$ cat src/rtl/rs_multi_cdb.sv
// Reservation station with CDB_NUM wakeup buses, one issue port, branch squash and occupancy count.
// Optional macro RS_AGE_SEL_EN: age-matrix select (oldest ready) instead of lowest-index ready.
module rs_multi_cdb #(
    parameter int RS_DEPTH    = 8,
    parameter int PRF_IDX_W   = 6,
    parameter int RS_OPCODE_W = 5,
    parameter int CDB_NUM     = 2,
    parameter int CNT_W       = $clog2(RS_DEPTH + 1)
) (
    input  logic                         clk,
    input  logic                         rst,
    input  logic [PRF_IDX_W-1:0]         rat_dest_tag_i,
    input  logic [PRF_IDX_W-1:0]         rat_opa_tag_i,
    input  logic [PRF_IDX_W-1:0]         rat_opb_tag_i,
    input  logic                         rat_opa_rdy_i,
    input  logic                         rat_opb_rdy_i,
    input  logic                         id_inst_vld_i,
    input  logic [RS_OPCODE_W-1:0]       id_opcode_i,
    input  logic [CDB_NUM*PRF_IDX_W-1:0] cdb_tag_i,
    input  logic [CDB_NUM-1:0]           cdb_vld_i,
    input  logic                         stall_dp_i,
    input  logic                         fu_rdy_i,
    input  logic                         br_flush_i,
    output logic                         rs_iss_vld_o,
    output logic [PRF_IDX_W-1:0]         rs_iss_opa_tag_o,
    output logic [PRF_IDX_W-1:0]         rs_iss_opb_tag_o,
    output logic [PRF_IDX_W-1:0]         rs_iss_dest_tag_o,
    output logic [RS_OPCODE_W-1:0]       rs_iss_opcode_o,
    output logic                         rs_full_o,
    output logic [CNT_W-1:0]             rs_cnt_o
);
    localparam int IDX_W = $clog2(RS_DEPTH);

    logic [RS_DEPTH-1:0]    r_vld;
    logic [RS_DEPTH-1:0]    r_opa_rdy;
    logic [RS_DEPTH-1:0]    r_opb_rdy;
    logic [PRF_IDX_W-1:0]   r_dest    [RS_DEPTH];
    logic [PRF_IDX_W-1:0]   r_opa_tag [RS_DEPTH];
    logic [PRF_IDX_W-1:0]   r_opb_tag [RS_DEPTH];
    logic [RS_OPCODE_W-1:0] r_opcode  [RS_DEPTH];
    logic [CNT_W-1:0]       r_cnt;

    logic                   w_disp;
    logic                   w_issue;
    logic                   w_any_rdy;
    logic [RS_DEPTH-1:0]    w_rdy;
    logic [RS_DEPTH-1:0]    w_sel_cand;
    logic [RS_DEPTH-1:0]    w_opa_wake;
    logic [RS_DEPTH-1:0]    w_opb_wake;
    logic                   w_new_opa_hit;
    logic                   w_new_opb_hit;
    logic [IDX_W-1:0]       w_free_idx;
    logic [IDX_W-1:0]       w_sel_idx;

    // Full is taken from the registered valid vector, so a slot freed by this cycle's issue is not reused until next cycle.
    assign rs_full_o = &r_vld;
    assign rs_cnt_o  = r_cnt;
    assign w_disp    = id_inst_vld_i & ~stall_dp_i & ~rs_full_o;
    assign w_rdy     = r_vld & r_opa_rdy & r_opb_rdy;
    assign w_any_rdy = |w_rdy;
    assign w_issue   = w_any_rdy & fu_rdy_i;

    // NOTE: every always_comb output gets a default before any conditional write, so no latch is inferred.
    always_comb begin
        w_opa_wake    = '0;
        w_opb_wake    = '0;
        w_new_opa_hit = 1'b0;
        w_new_opb_hit = 1'b0;
        for (int k = 0; k < CDB_NUM; k++) begin
            if (cdb_vld_i[k]) begin
                for (int e = 0; e < RS_DEPTH; e++) begin
                    if (r_opa_tag[e] == cdb_tag_i[k*PRF_IDX_W +: PRF_IDX_W]) w_opa_wake[e] = 1'b1;
                    if (r_opb_tag[e] == cdb_tag_i[k*PRF_IDX_W +: PRF_IDX_W]) w_opb_wake[e] = 1'b1;
                end
                if (rat_opa_tag_i == cdb_tag_i[k*PRF_IDX_W +: PRF_IDX_W]) w_new_opa_hit = 1'b1;
                if (rat_opb_tag_i == cdb_tag_i[k*PRF_IDX_W +: PRF_IDX_W]) w_new_opb_hit = 1'b1;
            end
        end
    end

    always_comb begin
        w_free_idx = '0;
        for (int e = RS_DEPTH - 1; e >= 0; e--) begin
            if (!r_vld[e]) w_free_idx = IDX_W'(e);
        end
    end

`ifdef RS_AGE_SEL_EN
    // r_age[i][j] = 1 means entry i was dispatched after entry j.
    logic [RS_DEPTH-1:0] r_age [RS_DEPTH];

    always_ff @(posedge clk) begin
        if (rst || br_flush_i) begin
            for (int e = 0; e < RS_DEPTH; e++) r_age[e] <= '0;
        end else if (w_disp) begin
            for (int e = 0; e < RS_DEPTH; e++) begin
                if (IDX_W'(e) == w_free_idx) r_age[e] <= r_vld;
                else                         r_age[e][w_free_idx] <= 1'b0;
            end
        end
    end

    always_comb begin
        for (int e = 0; e < RS_DEPTH; e++) begin
            w_sel_cand[e] = w_rdy[e] & ~|(r_age[e] & w_rdy);
        end
    end
`else
    assign w_sel_cand = w_rdy;
`endif

    always_comb begin
        w_sel_idx = '0;
        for (int e = RS_DEPTH - 1; e >= 0; e--) begin
            if (w_sel_cand[e]) w_sel_idx = IDX_W'(e);
        end
    end

    assign rs_iss_vld_o      = w_any_rdy;
    assign rs_iss_opa_tag_o  = w_any_rdy ? r_opa_tag[w_sel_idx] : '0;
    assign rs_iss_opb_tag_o  = w_any_rdy ? r_opb_tag[w_sel_idx] : '0;
    assign rs_iss_dest_tag_o = w_any_rdy ? r_dest[w_sel_idx]    : '0;
    assign rs_iss_opcode_o   = w_any_rdy ? r_opcode[w_sel_idx]  : '0;

    // NOTE: sequential state uses non-blocking assignments so every register samples pre-edge values.
    always_ff @(posedge clk) begin
        if (rst || br_flush_i) begin
            r_vld <= '0;
            r_cnt <= '0;
        end else begin
            if (w_issue) r_vld[w_sel_idx] <= 1'b0;
            if (w_disp)  r_vld[w_free_idx] <= 1'b1;
            r_cnt <= r_cnt + CNT_W'(w_disp) - CNT_W'(w_issue);
        end
    end

    // NOTE: payload and ready bits carry no reset; they are only observed through a set valid bit.
    always_ff @(posedge clk) begin
        for (int e = 0; e < RS_DEPTH; e++) begin
            if (w_opa_wake[e]) r_opa_rdy[e] <= 1'b1;
            if (w_opb_wake[e]) r_opb_rdy[e] <= 1'b1;
        end
        if (w_disp) begin
            r_dest[w_free_idx]    <= rat_dest_tag_i;
            r_opa_tag[w_free_idx] <= rat_opa_tag_i;
            r_opb_tag[w_free_idx] <= rat_opb_tag_i;
            r_opcode[w_free_idx]  <= id_opcode_i;
            r_opa_rdy[w_free_idx] <= rat_opa_rdy_i | w_new_opa_hit;
            r_opb_rdy[w_free_idx] <= rat_opb_rdy_i | w_new_opb_hit;
        end
    end

endmodule

$ cat config.mk
export PLATFORM = asap7
export DESIGN_NAME = rs_multi_cdb
export DESIGN_NICKNAME = d
export VERILOG_FILES = /design/src/rtl/rs_multi_cdb.sv
export SDC_FILE = /design/constraint.sdc
export NUM_CORES = 1
export LEC_CHECK = 0
export BUFFER_PORTS_ARGS = -buffer_cell BUFx4_ASAP7_75t_R
export CORE_MARGIN = 1
export CORE_UTILIZATION = 30
export CORNER = TC
export DETAILED_ROUTE_END_ITERATION = 8
export GPL_ROUTABILITY_DRIVEN = 0
export SYNTH_ARGS = -nofsm -noshare
export SYNTH_HDL_FRONTEND = slang
export SYNTH_SLANG_ARGS = --single-unit
$ cat constraint.sdc
# times in ps, capacitances in fF
create_clock -name clk -period 1150 [get_ports clk]
set_input_delay 0 -clock clk [delete_from_list [all_inputs] [get_ports clk]]
set_output_delay 0 -clock clk [all_outputs]
set_load 1 [all_outputs]
==> results of run 1 <==
-- state kept, by name, summed over array words and instances (netlist names) --
signal / cells
r_dest: 48
r_vld: 8
r_opb_tag: 48
r_opa_rdy: 8
r_opcode: 40
rs_cnt_o: 4
r_opa_tag: 48
r_opb_rdy: 8
-- final cells by class --
cell class | count | area (um2) | share of cell area
multi-input cells | 1047 | 123 | 0.566
clock buffers | 20 | 4.59 | 0.0211
repair buffers | 182 | 15.7 | 0.0720
inverters | 121 | 5.29 | 0.0243
flip-flops and latches | 212 | 61.8 | 0.284
well taps | 238 | 6.94 | 0.0319
-- worst max-delay path: stages, from the launching register on --
cell and delay, ps:
DFFHQNx2 108, OA33x2 69, AOI22x1 48, BUFx3 82, OAI21x1 31, BUFx3 75, AND3x1 39, OR4x1 41
AOI21x1 17, BUFx4 27
-- Yosys cell counts (2+ instances only) --
| library cell | count |
|---|---|
| AOI22x1 | 2 |
| BUFx2 | 144 |
| OR5x1 | 2 |
| AO21x1 | 189 |
| DFFHQNx1 | 212 |
| OAI22x1 | 18 |
| OA211x2 | 129 |
| OA33x2 | 6 |
| INVx1 | 121 |
| NAND2x1 | 12 |
| AOI21x1 | 21 |
| OR3x1 | 11 |
| BUFx4f | 3 |
| BUFx3 | 7 |
| OR2x2 | 4 |
| AOI211x1 | 4 |
| AO211x2 | 34 |
| XNOR2x2 | 69 |
| XOR2x2 | 144 |
| OR4x1 | 80 |
| AND4x1 | 59 |
| NOR2x1 | 94 |
| AND2x2 | 10 |
| NOR3x1 | 5 |
| OA21x2 | 99 |
| AO221x1 | 7 |
| AND3x1 | 37 |
| OAI21x1 | 7 |
-- logic make-up (layout without fill, tap and decap cells) --
| family | after synthesis | in the layout |
|---|---|---|
| adders and majority gates | 1 | 1 |
| buffers and inverters | 276 | 323 |
| xor gates and xnor gates | 213 | 213 |
| and+or+nand+nor | 314 | 314 |
| DFF | 212 | 212 |
| AOI/OAI and AO/OA | 519 | 519 |
-- metal layers --
layer	wire length, um	track usage	vias up
M4	594	0.0188	137
M1	-	-	5496
M7	0	0	-
M3	2860	0.177	1046
M6	0	0	0
M5	179	0.0195	0
M2	2220	0.200	8614
-- power by group --
part           internal (mW)  total [mW]  switching (mW)
clock                 0.0819       0.159          0.0770
combinational         0.0656       0.106          0.0406
sequential             0.242       0.261          0.0191
total                  0.389       0.526           0.137
-- stage by stage --
step                      power, mW   util  instances  hold slack, ps
final                         0.526  0.328       1820            2.68
after global routing          0.537  0.328       1820           0.970
after CTS                     0.527  0.328       1820           0.104
after detailed placement      0.367  0.311       1709            39.0
after global placement        0.367  0.311       1709            38.7
after floorplan               0.351      -       1535            8.20
-- repair_timing --
item | 4_1_cts | 5_1_grt
hold buffers | 91 | 0
gates resized for setup | 0 | 0
hold endpoints to repair | 194 | 0
-- final timing paths --
check / slack (ps) / from / endpoint
hold reg to reg: 52 / r_opcode[5][3] / r_opcode[5][3]
hold / removal: 3 / rat_opa_tag_i[4] / r_opa_tag[4][4]
setup reg to reg: 591 / r_vld[0] / r_opcode[3][3]
setup / recovery: 507 / r_vld[0] / rs_iss_opb_tag_o[5]
==> insert_results.sql, run 1 <==
INSERT INTO impl_metrics (metric_group, metric, value, unit) VALUES
('synth', 'synthArstFlopShare', '0', ''),
('synth', 'cell_type_with_the_highest_aggregate_area_in_the_netlist', 'DFFHQNx1', ''),
('timing', 'rsz0062_at_grt', 'no', ''),
('clock_tree', 'cts.sinks', '212', ''),
('timing', 'worst_slew_pin_slew', '265', 'ps'),
('outcome', 'outcome', 'finished, final reports clean', ''),
('global_route', 'grt.total_usage', '0.0859', ''),
('clock_tree', 'tritoncts.num_buffers', '13', ''),
('synth', 'synth_comb_area_leader', 'compound AO/OA/AOI/OAI gates', ''),
('timing', 'drv_slew', '0', ''),
('cells_and_area', 'final_net_count', '1623', ''),
('route', 'routed_via_density', '8.40', ''),
('hold_path', 'worst_hold_path_type', 'in -> reg', ''),
('timing', 'timing.fmax', '1.55', 'GHz'),
('setup_path', 'critPathMaxFanout', '69', ''),
('synth', 'cell_area_after_synthesis', '202', 'um2'),
('synth', 'synthesized_flop_and_latch_total', '212', ''),
('setup_path', 'crit_path_start_kind', 'flip-flop', ''),
('cells_and_area', 'filler_cell_count', '3028', ''),
('route', 'routed_wl', '5.86', 'mm'),
('global_route', 'wire_length_of_the_first_global_routing_pass', '8.36', 'mm'),
('setup_path', 'critical_path_required', '1150', 'ps'),
('route', 'drt_iter0_drc', '386', ''),
('die', 'floorplan.die.height', '27.9', 'um'),
('route', 'drt_first_pass_iters', '4', ''),
('clock_tree', 'post_cts.repair.setup_buffers', '0', ''),
('synth', 'synth_compound_area_frac', '0.292', ''),
('power', 'power.leakage', '202', 'nW'),
('cells_and_area', 'antennaDiodeCount', '0', ''),
('timing', 'finalWorstPathRequiredPeriod', '643', 'ps'),
('synth', 'syn-instance-count', '1535', ''),
('placed_design', 'detailedPlace.worstSlack', '603', 'ps'),
('clock_tree', 'worst_skew_pair.late_latency', '81', 'ps'),
('cells_and_area', 'mostFrequentLayoutCell', 'DFFHQNx1', ''),
('hold_path', 'hold-path-cell-count', '4', ''),
('clock_tree', 'root_buffer', 'BUFx8', ''),
('die', 'top_level_ports', '74', ''),
('setup_path', 'critPathKind', 'reg -> out', ''),
('timing', 'setup-tns-final', '0', 'ps'),
('placed_design', 'place.detailed.hpwl', '3.76', 'mm'),
('power', 'power.density_cell_area', '2420', 'nW/um2'),
('synth', 'dominantRegCellSynth', 'DFFHQNx1', ''),
('timing', 'period_share', '0.559', ''),
('clock_tree', 'cts_buffer_depth', '3', ''),
('timing', 'setup_violations', '0', ''),
('die', 'num_rows', '95', ''),
('global_route', 'grt_max_degree', '75', ''),
('clock_tree', 'cts.clk_slew.worst_paths', '19', 'ps'),
('placed_design', 'placement.cell_area', '206', 'um2'),
('synth', 'synth_area_per_cell', '0.132', 'um2'),
('synth', 'yosys_warnings', '1', ''),
('die', 'floorplan.die_area', '781', 'um2'),
('placed_design', 'placement.io_buffers', '73', ''),
('synth', 'post_synth_fa_ha_maj_area_fraction', '0.00101', ''),
('synth', 'part_of_the_yosys_area_used_for_sequential_elements', '0.306', ''),
('cells_and_area', 'final_layout_size_suffix_gt1_frac', '0.442', ''),
('synth', 'synth.top_cell.area_share', '0.306', ''),
('route', 'vias', '15293', ''),
('route', 'route.antenna.remaining_nets', '0', ''),
('flow_run', 'drv_cap', '0', ''),
('route', 'drc', '0', ''),
('setup_path', 'setup.worst_path.end_class', 'output port', ''),
('synth', 'netlist-cell-type-count', '33', ''),
('timing', 'worst_slew_slack_as_a_fraction_of_its_limit', '0.171', ''),
('synth', 'synth_simple_gate_area_frac', '0.148', ''),
('synth', 'syn-num-nets', '1581', ''),
('clock_tree', 'number_of_h_tree_branching_levels', '1', ''),
('timing', 'timing_hold_violations_final', '0', ''),
('setup_path', 'crit_arrival', '643', 'ps'),
('timing', 'timing.clock.skew', '7.13', 'ps'),
('die', 'die_x', '27.9', 'um');
(Power assumes the default switching activity.)
==> run 2: changes to the inputs <==
==> constraint.sdc (replaced) <==
# times in ps, capacitances in fF
create_clock -name clk -period 540 [get_ports clk]
set_input_delay 0 -clock clk [delete_from_list [all_inputs] [get_ports clk]]
set_output_delay 0 -clock clk [all_outputs]
set_load 1 [all_outputs]
==> run 2 against run 1 <==
Net effect: combinational power increased by 120%; utilization is 0.18 points higher; largest power group unchanged; critical endpoint is now rs_iss_opb_tag_o[0]; first-iteration DRC count decreased by 9.3%; largest cell class unchanged.
==> insert_results.sql, run 2 (synthesized netlist as in run 1, its figures left out) <==
INSERT INTO impl_metrics (metric_group, metric, value, unit) VALUES
('outcome', 'outcome', 'finished, final reports clean', ''),
('cells_and_area', 'final_cells', '1829', ''),
('clock_tree', 'cts.clk_slew.worst_paths', '18', 'ps'),
('clock_tree', 'number_of_h_tree_branching_levels', '1', ''),
('setup_path', 'crit_arrival', '524', 'ps'),
('power', 'totalPowerFinal', '1.12', 'mW'),
('hold_path', 'worst_hold_path_type', 'in -> reg', ''),
('setup_path', 'setup.worst_path.end_class', 'output port', ''),
('clock_tree', 'root_buffer', 'BUFx8', ''),
('cells_and_area', 'filler_cell_count', '3040', ''),
('cells_and_area', 'antennaDiodeCount', '0', ''),
('global_route', 'grt_remaining_overflow', '0', ''),
('cells_and_area', 'area.growth.synth_to_final', '8.33', '%'),
('power', 'switching_power', '0.296', 'mW'),
('timing', 'setup_violations', '0', ''),
('timing', 'period_share', '0.971', ''),
('timing', 'timing.final.ws_setup', '15.6', 'ps'),
('die', 'floorplan.die.height', '27.9', 'um'),
('global_route', 'grt.total_usage', '0.0837', ''),
('die', 'floorplan.die_area', '781', 'um2'),
('setup_path', 'critPathMaxFanout', '81', ''),
('timing', 'drv_slew', '0', ''),
('cells_and_area', 'layout_top_registers', 'r_dest: 48 flops, r_opa_tag: 48 flops, r_opb_tag: 48 flops', ''),
('global_route', 'vias_in_the_first_global_route', '13276', ''),
('power', 'clkPwrFrac', '0.301', ''),
('die', 'initial_core_util', '0.304', ''),
('die', 'num_rows', '95', ''),
('route', 'post_drt_wl_per_cell', '3.11', 'um'),
('clock_tree', 'worst_skew_pair.late_latency', '83', 'ps'),
('route', 'route.antenna.remaining_nets', '0', ''),
('route', 'drt_iter0_drc', '350', ''),
('timing', 'timing.fmax', '1.91', 'GHz'),
('cells_and_area', 'ff_latch_area', '61.8', 'um2'),
('setup_path', 'timing.reg2reg.setup_slack', '57', 'ps'),
('setup_path', 'critPathKind', 'reg -> out', ''),
('placed_design', 'placement.io_buffers', '73', ''),
('power', 'power.share.combinational', '0.205', ''),
('clock_tree', 'tritoncts.num_buffers', '13', ''),
('cells_and_area', 'mostFrequentLayoutCell', 'DFFHQNx1', ''),
('placed_design', 'place.detailed.hpwl', '3.54', 'mm'),
('timing', 'rsz0062_at_grt', 'no', ''),
('cells_and_area', 'mostFrequentLayoutCells', 'DFFHQNx1 (211), AO21x1 (189), XOR2x2 (144), OA211x2 (129), INVx1 (121)', ''),
('timing', 'finalWorstPathRequiredPeriod', '524', 'ps'),
('timing', 'worst_slew_pin_slew', '262', 'ps'),
('setup_path', 'critical_path_required', '540', 'ps'),
('timing', 'timing.clock.skew', '8.09', 'ps'),
('power', 'power.leakage', '205', 'nW'),
('timing', 'setup-tns-final', '0', 'ps'),
('power', 'power.density_cell_area', '5130', 'nW/um2'),
('timing', 'worst_slew_slack_as_a_fraction_of_its_limit', '0.183', ''),
('flow_run', 'drv_cap', '0', ''),
('route', 'routed_via_density', '8.35', ''),
('die', 'top_level_ports', '74', ''),
('clock_tree', 'cts_buffer_depth', '3', ''),
('clock_tree', 'cts.sinks', '212', ''),
('route', 'vias', '15269', ''),
('placed_design', 'numPlacedInstances', '1714', ''),
('route', 'drc', '0', ''),
('cells_and_area', 'multi_input_area', '123', 'um2'),
('route', 'drt_first_pass_iters', '4', ''),
('route', 'routed_wl', '5.69', 'mm'),
('power', 'switching_share', '0.264', ''),
('die', 'core-area', '663', 'um2'),
('cells_and_area', 'final_layout_size_suffix_gt1_frac', '0.446', ''),
('power', 'power.share.sequential', '0.493', ''),
('power', 'max_ir_drop_vdd', '2.49', 'mV'),
('setup_path', 'crit_path_start_kind', 'flip-flop', ''),
('timing', 'timing_hold_violations_final', '0', ''),
('power', 'internal_power', '0.826', 'mW'),
('placed_design', 'detailedPlace.worstSlack', '102', 'ps'),
('die', 'die_x', '27.9', 'um'),
('clock_tree', 'cts_tree', 'built', ''),
('global_route', 'wire_length_of_the_first_global_routing_pass', '8.18', 'mm'),
('cells_and_area', 'final_net_count', '1632', ''),
('global_route', 'grt_max_degree', '99', '');
-- run 2: repair_timing --
action                    4_1_cts  5_1_grt
gates resized for setup         0        0
hold endpoints to repair      194        0
hold buffers                   95        0
setup buffers                   0        0
-- run 2: layer usage --
layer | global-route usage | share of wire | routed length [um] | vias up
M2 | 0.199 | 0.39 | 2190 | 8604
M3 | 0.172 | 0.49 | 2770 | 1047
M5 | 0.0141 | 0.021 | 119 | 2
M1 | - | - | - | 5514
M6 | 0 | 0 | 0 | 2
M4 | 0.0203 | 0.11 | 606 | 100
M7 | 0 | 0.00018 | 1 | -
-- run 2: path summary, 6_finish.rpt --
kind,cells after the start,to,from
worst min register to register,1,r_opcode[5][3],r_opcode[5][3]
worst max register to register,7,r_dest[1][0],r_vld[0]
worst min-delay path,4,r_opb_tag[0][5],rat_opb_tag_i[5]
worst max-delay path,8,rs_iss_opb_tag_o[0],r_vld[2]
-- run 2: worst max-delay path, cell delays in order, from the launching register on --
cell and delay, ps:
DFFHQNx1 79, OA33x2 45, NAND2x1 15, BUFx6f 29, OA211x2 78, AO21x1 26
OA21x2 26, OAI22x1 24, BUFx4 38
-- run 2: final cells by class --
type | instances | area share
Sequential cell | 212 | 0.283
Tap cell | 238 | 0.0317
Clock buffer | 18 | 0.0201
Clock inverter | 2 | 0.000667
Timing Repair Buffer | 191 | 0.0773
Inverter | 121 | 0.0242
Multi-Input combinational cell | 1047 | 0.563
-- run 2: power groups by stage --
stage               combinational, mW  sequential (mW)  clock (mW)
floorplan                       0.186            0.560           0
global placement                0.213            0.569           0
detailed placement              0.214            0.569           0
CTS                             0.229            0.554       0.338
global route                    0.238            0.554       0.351
finish                          0.230            0.553       0.338
-- run 2: through the flow --
step,instance area (um2),util,hold WS [ps]
floorplan,202,-,8.20
detailed placement,207,0.312,38.0
finish,219,0.330,5.80
CTS,219,0.330,1.68
global route,219,0.330,1.87
global placement,207,0.312,37.8
==> run 3: changes to the inputs <==
--- a/config.mk
+++ b/config.mk
@@ -11,6 +11,7 @@
 export CORNER = TC
 export DETAILED_ROUTE_END_ITERATION = 8
 export GPL_ROUTABILITY_DRIVEN = 0
+export PLACE_DENSITY = 0.61
 export SYNTH_ARGS = -nofsm -noshare
 export SYNTH_HDL_FRONTEND = slang
 export SYNTH_SLANG_ARGS = --single-unit
==> constraint.sdc (replaced) <==
# times in ps, capacitances in fF
create_clock -name clk -period 540 [get_ports clk]
set_input_delay 54 -clock clk [delete_from_list [all_inputs] [get_ports clk]]
set_output_delay 54 -clock clk [all_outputs]
set_load 1 [all_outputs]
==> run 3 against run 2 <==
Net effect: clock power increased by 18%; utilization decreased by 0.65 points; register-to-register slack improved by 64 ps; maximum frequency decreased by 2.7%; first-iteration DRC count increased by 0.57%; critical path type unchanged; critical endpoint is now rs_iss_dest_tag_o[5].
==> insert_results.sql, run 3 (synthesized netlist as in run 1, its figures left out) <==
INSERT INTO impl_metrics (metric_group, metric, value, unit) VALUES
('power', 'power.leakage', '203', 'nW'),
('setup_path', 'logic_depth_of_the_worst_register_to_register_path', '6', ''),
('clock_tree', 'cts_tree', 'built', ''),
('route', 'route.antenna.remaining_nets', '0', ''),
('setup_path', 'critPathKind', 'reg -> out', ''),
('global_route', 'vias_in_the_first_global_route', '12928', ''),
('die', 'num_rows', '95', ''),
('die', 'die_x', '27.9', 'um'),
('setup_path', 'timing.critical_path.max_delay_family', 'compound AO/OA/AOI/OAI gates', ''),
('setup_path', 'setup.worst_path.end_class', 'output port', ''),
('route', 'wirelength_m2', '2.13', 'mm'),
('setup_path', 'critical_path_required', '486', 'ps'),
('setup_path', 'crit_path_start_kind', 'flip-flop', ''),
('cells_and_area', 'area.growth.synth_to_final', '6.20', '%'),
('global_route', 'grt_max_degree', '87', ''),
('timing', 'period_share', '0.998', ''),
('timing', 'rsz0062_at_grt', 'no', ''),
('placed_design', 'place.detailed.hpwl', '3.75', 'mm'),
('route', 'top_layer_used', 'M5', ''),
('power', 'power.density_cell_area', '5460', 'nW/um2'),
('global_route', 'grt_remaining_overflow', '0', ''),
('setup_path', 'crit_path_top_delay_cell', 'DFFHQNx2', ''),
('die', 'floorplan.die_area', '781', 'um2'),
('setup_path', 'worst_path_depth', '9', ''),
('timing', 'hold_slack', '3.75', 'ps'),
('clock_tree', 'cts.clk_slew.worst_paths', '21', 'ps'),
('timing', 'finalWorstPathRequiredPeriod', '539', 'ps'),
('flow_run', 'drv_cap', '0', ''),
('outcome', 'outcome', 'finished, final reports clean', ''),
('clock_tree', 'cts_buffer_depth', '3', ''),
('timing', 'setup_violations', '0', ''),
('route', 'drt_iter0_drc', '352', ''),
('timing', 'timing.fmax', '1.85', 'GHz'),
('timing', 'drv_slew', '0', ''),
('setup_path', 'crit_arrival', '485', 'ps'),
('clock_tree', 'cts.sinks', '212', ''),
('die', 'initial_core_util', '0.304', ''),
('global_route', 'grt.total_usage', '0.0835', ''),
('cells_and_area', 'final_net_count', '1550', ''),
('die', 'core-area', '663', 'um2'),
('clock_tree', 'number_of_h_tree_branching_levels', '1', ''),
('hold_path', 'hold-path-cell-count', '2', ''),
('route', 'drt_first_pass_iters', '4', ''),
('cells_and_area', 'filler_cell_count', '2988', ''),
('setup_path', 'cp_cell_instances', 'OR2x2, OA33x2, BUFx4f, BUFx12f, OA211x2, AO21x1, OA21x2, OAI22x1, BUFx4', ''),
('die', 'floorplan.die.height', '27.9', 'um'),
('die', 'top_level_ports', '74', ''),
('clock_tree', 'worst_skew_pair.late_latency', '84', 'ps'),
('timing', 'worst_slew_pin_slew', '221', 'ps'),
('cells_and_area', 'layout_top_registers', 'r_dest: 48 flops, r_opa_tag: 48 flops, r_opb_tag: 48 flops', ''),
('clock_tree', 'tritoncts.num_buffers', '14', ''),
('power', 'max_ir_drop_vdd', '2.24', 'mV'),
('cells_and_area', 'antennaDiodeCount', '0', ''),
('cells_and_area', 'mostFrequentLayoutCells', 'DFFHQNx1 (210), AO21x1 (189), XOR2x2 (144), OA211x2 (129), INVx1 (121)', ''),
('setup_path', 'critPathMaxFanout', '72', ''),
('global_route', 'wire_length_of_the_first_global_routing_pass', '8.13', 'mm'),
('route', 'drc', '0', ''),
('timing', 'worst_slew_slack_as_a_fraction_of_its_limit', '0.310', ''),
('route', 'vias', '14869', ''),
('route', 'routed-wl-m4', '583', 'um'),
('hold_path', 'worst_hold_path_type', 'in -> reg', ''),
('clock_tree', 'root_buffer', 'BUFx8', ''),
('setup_path', 'critical_path.max_stage_delay', '75', 'ps'),
('placed_design', 'placement.io_buffers', '73', ''),
('setup_path', 'crit_path_buf_inv_count', '3', ''),
('route', 'routed_via_density', '8.50', ''),
('timing', 'timing.clock.skew', '6.93', 'ps'),
('power', 'totalPowerFinal', '1.17', 'mW'),
('route', 'routed_wl', '5.68', 'mm'),
('timing', 'setup-tns-final', '0', 'ps'),
('placed_design', 'numPlacedInstances', '1717', ''),
('timing', 'timing_hold_violations_final', '0', ''),
('cells_and_area', 'final_layout_size_suffix_gt1_frac', '0.417', ''),
('cells_and_area', 'mostFrequentLayoutCell', 'DFFHQNx1', ''),
('cells_and_area', 'final_cells', '1750', ''),
('route', 'wl_m3', '2.79', 'mm'),
('route', 'post_drt_wl_per_cell', '3.24', 'um');
[run 3: cell count changes in the layout (fill, tap and decap cells not counted), sizes merged]
cell / delta
BUF: -79
[run 3: worst register-to-register path: stages, from the launching register on]
cell and delay [ps]:
DFFHQNx1 79, OR4x1 61, NOR2x1 25, OA211x2 70
AND3x1 88, BUFx6f 44, OA21x2 39
[run 3: final cells by class]
type	count	area, um2	share of cell area
timing repair buffer	108	11.3	0.0526
clock buffer	22	5.73	0.0267
inverter	121	5.29	0.0247
clock inverter	2	0.146	0.000680
multi-input combinational	1047	123	0.574
tap	238	6.94	0.0324
sequential	212	61.8	0.288
[run 3: per-layer routing]
metal  GRT usage  vias to the layer above
M1             -                     5353
M2         0.192                     8381
M3         0.174                     1002
M4        0.0193                      133
M5        0.0183                        0
M6             0                        0
M7             0                        -
[run 3: through the flow]
stage	instance area [um2]	util	setup slack (ps)
global route	214	0.323	1.07
global placement	207	0.313	94.0
CTS	213	0.322	1.32
finish	214	0.323	0.834
floorplan	202	-	166
detailed placement	207	0.313	92.8
[run 3: repair_timing]
| action | in CTS | in global routing |
|---|---|---|
| hold endpoints to repair | 3 | 3 |
| setup buffers | 0 | 6 |
| hold buffers | 1 | 2 |
| endpoints found under the setup margin | 0 | 20 |
| gates resized for setup | 0 | 10 |
[run 3: final timing paths]
check	start	end	slack (ps)
worst max-delay path	r_vld[7]	rs_iss_dest_tag_o[5]	0.8
worst min-delay path	rat_dest_tag_i[3]	r_dest[1][3]	4
worst max register to register	r_vld[1]	r_dest[7][2]	121
worst min register to register	r_opcode[5][3]	r_opcode[5][3]	52
[run 3: where the power goes]
part | leakage (nW) | internal (mW) | switching [mW] | total [mW]
Clock | 8.99 | 0.223 | 0.177 | 0.400
Combinational | 147 | 0.131 | 0.0832 | 0.215
Sequential | 46.7 | 0.515 | 0.0400 | 0.555
Total | 203 | 0.870 | 0.300 | 1.17
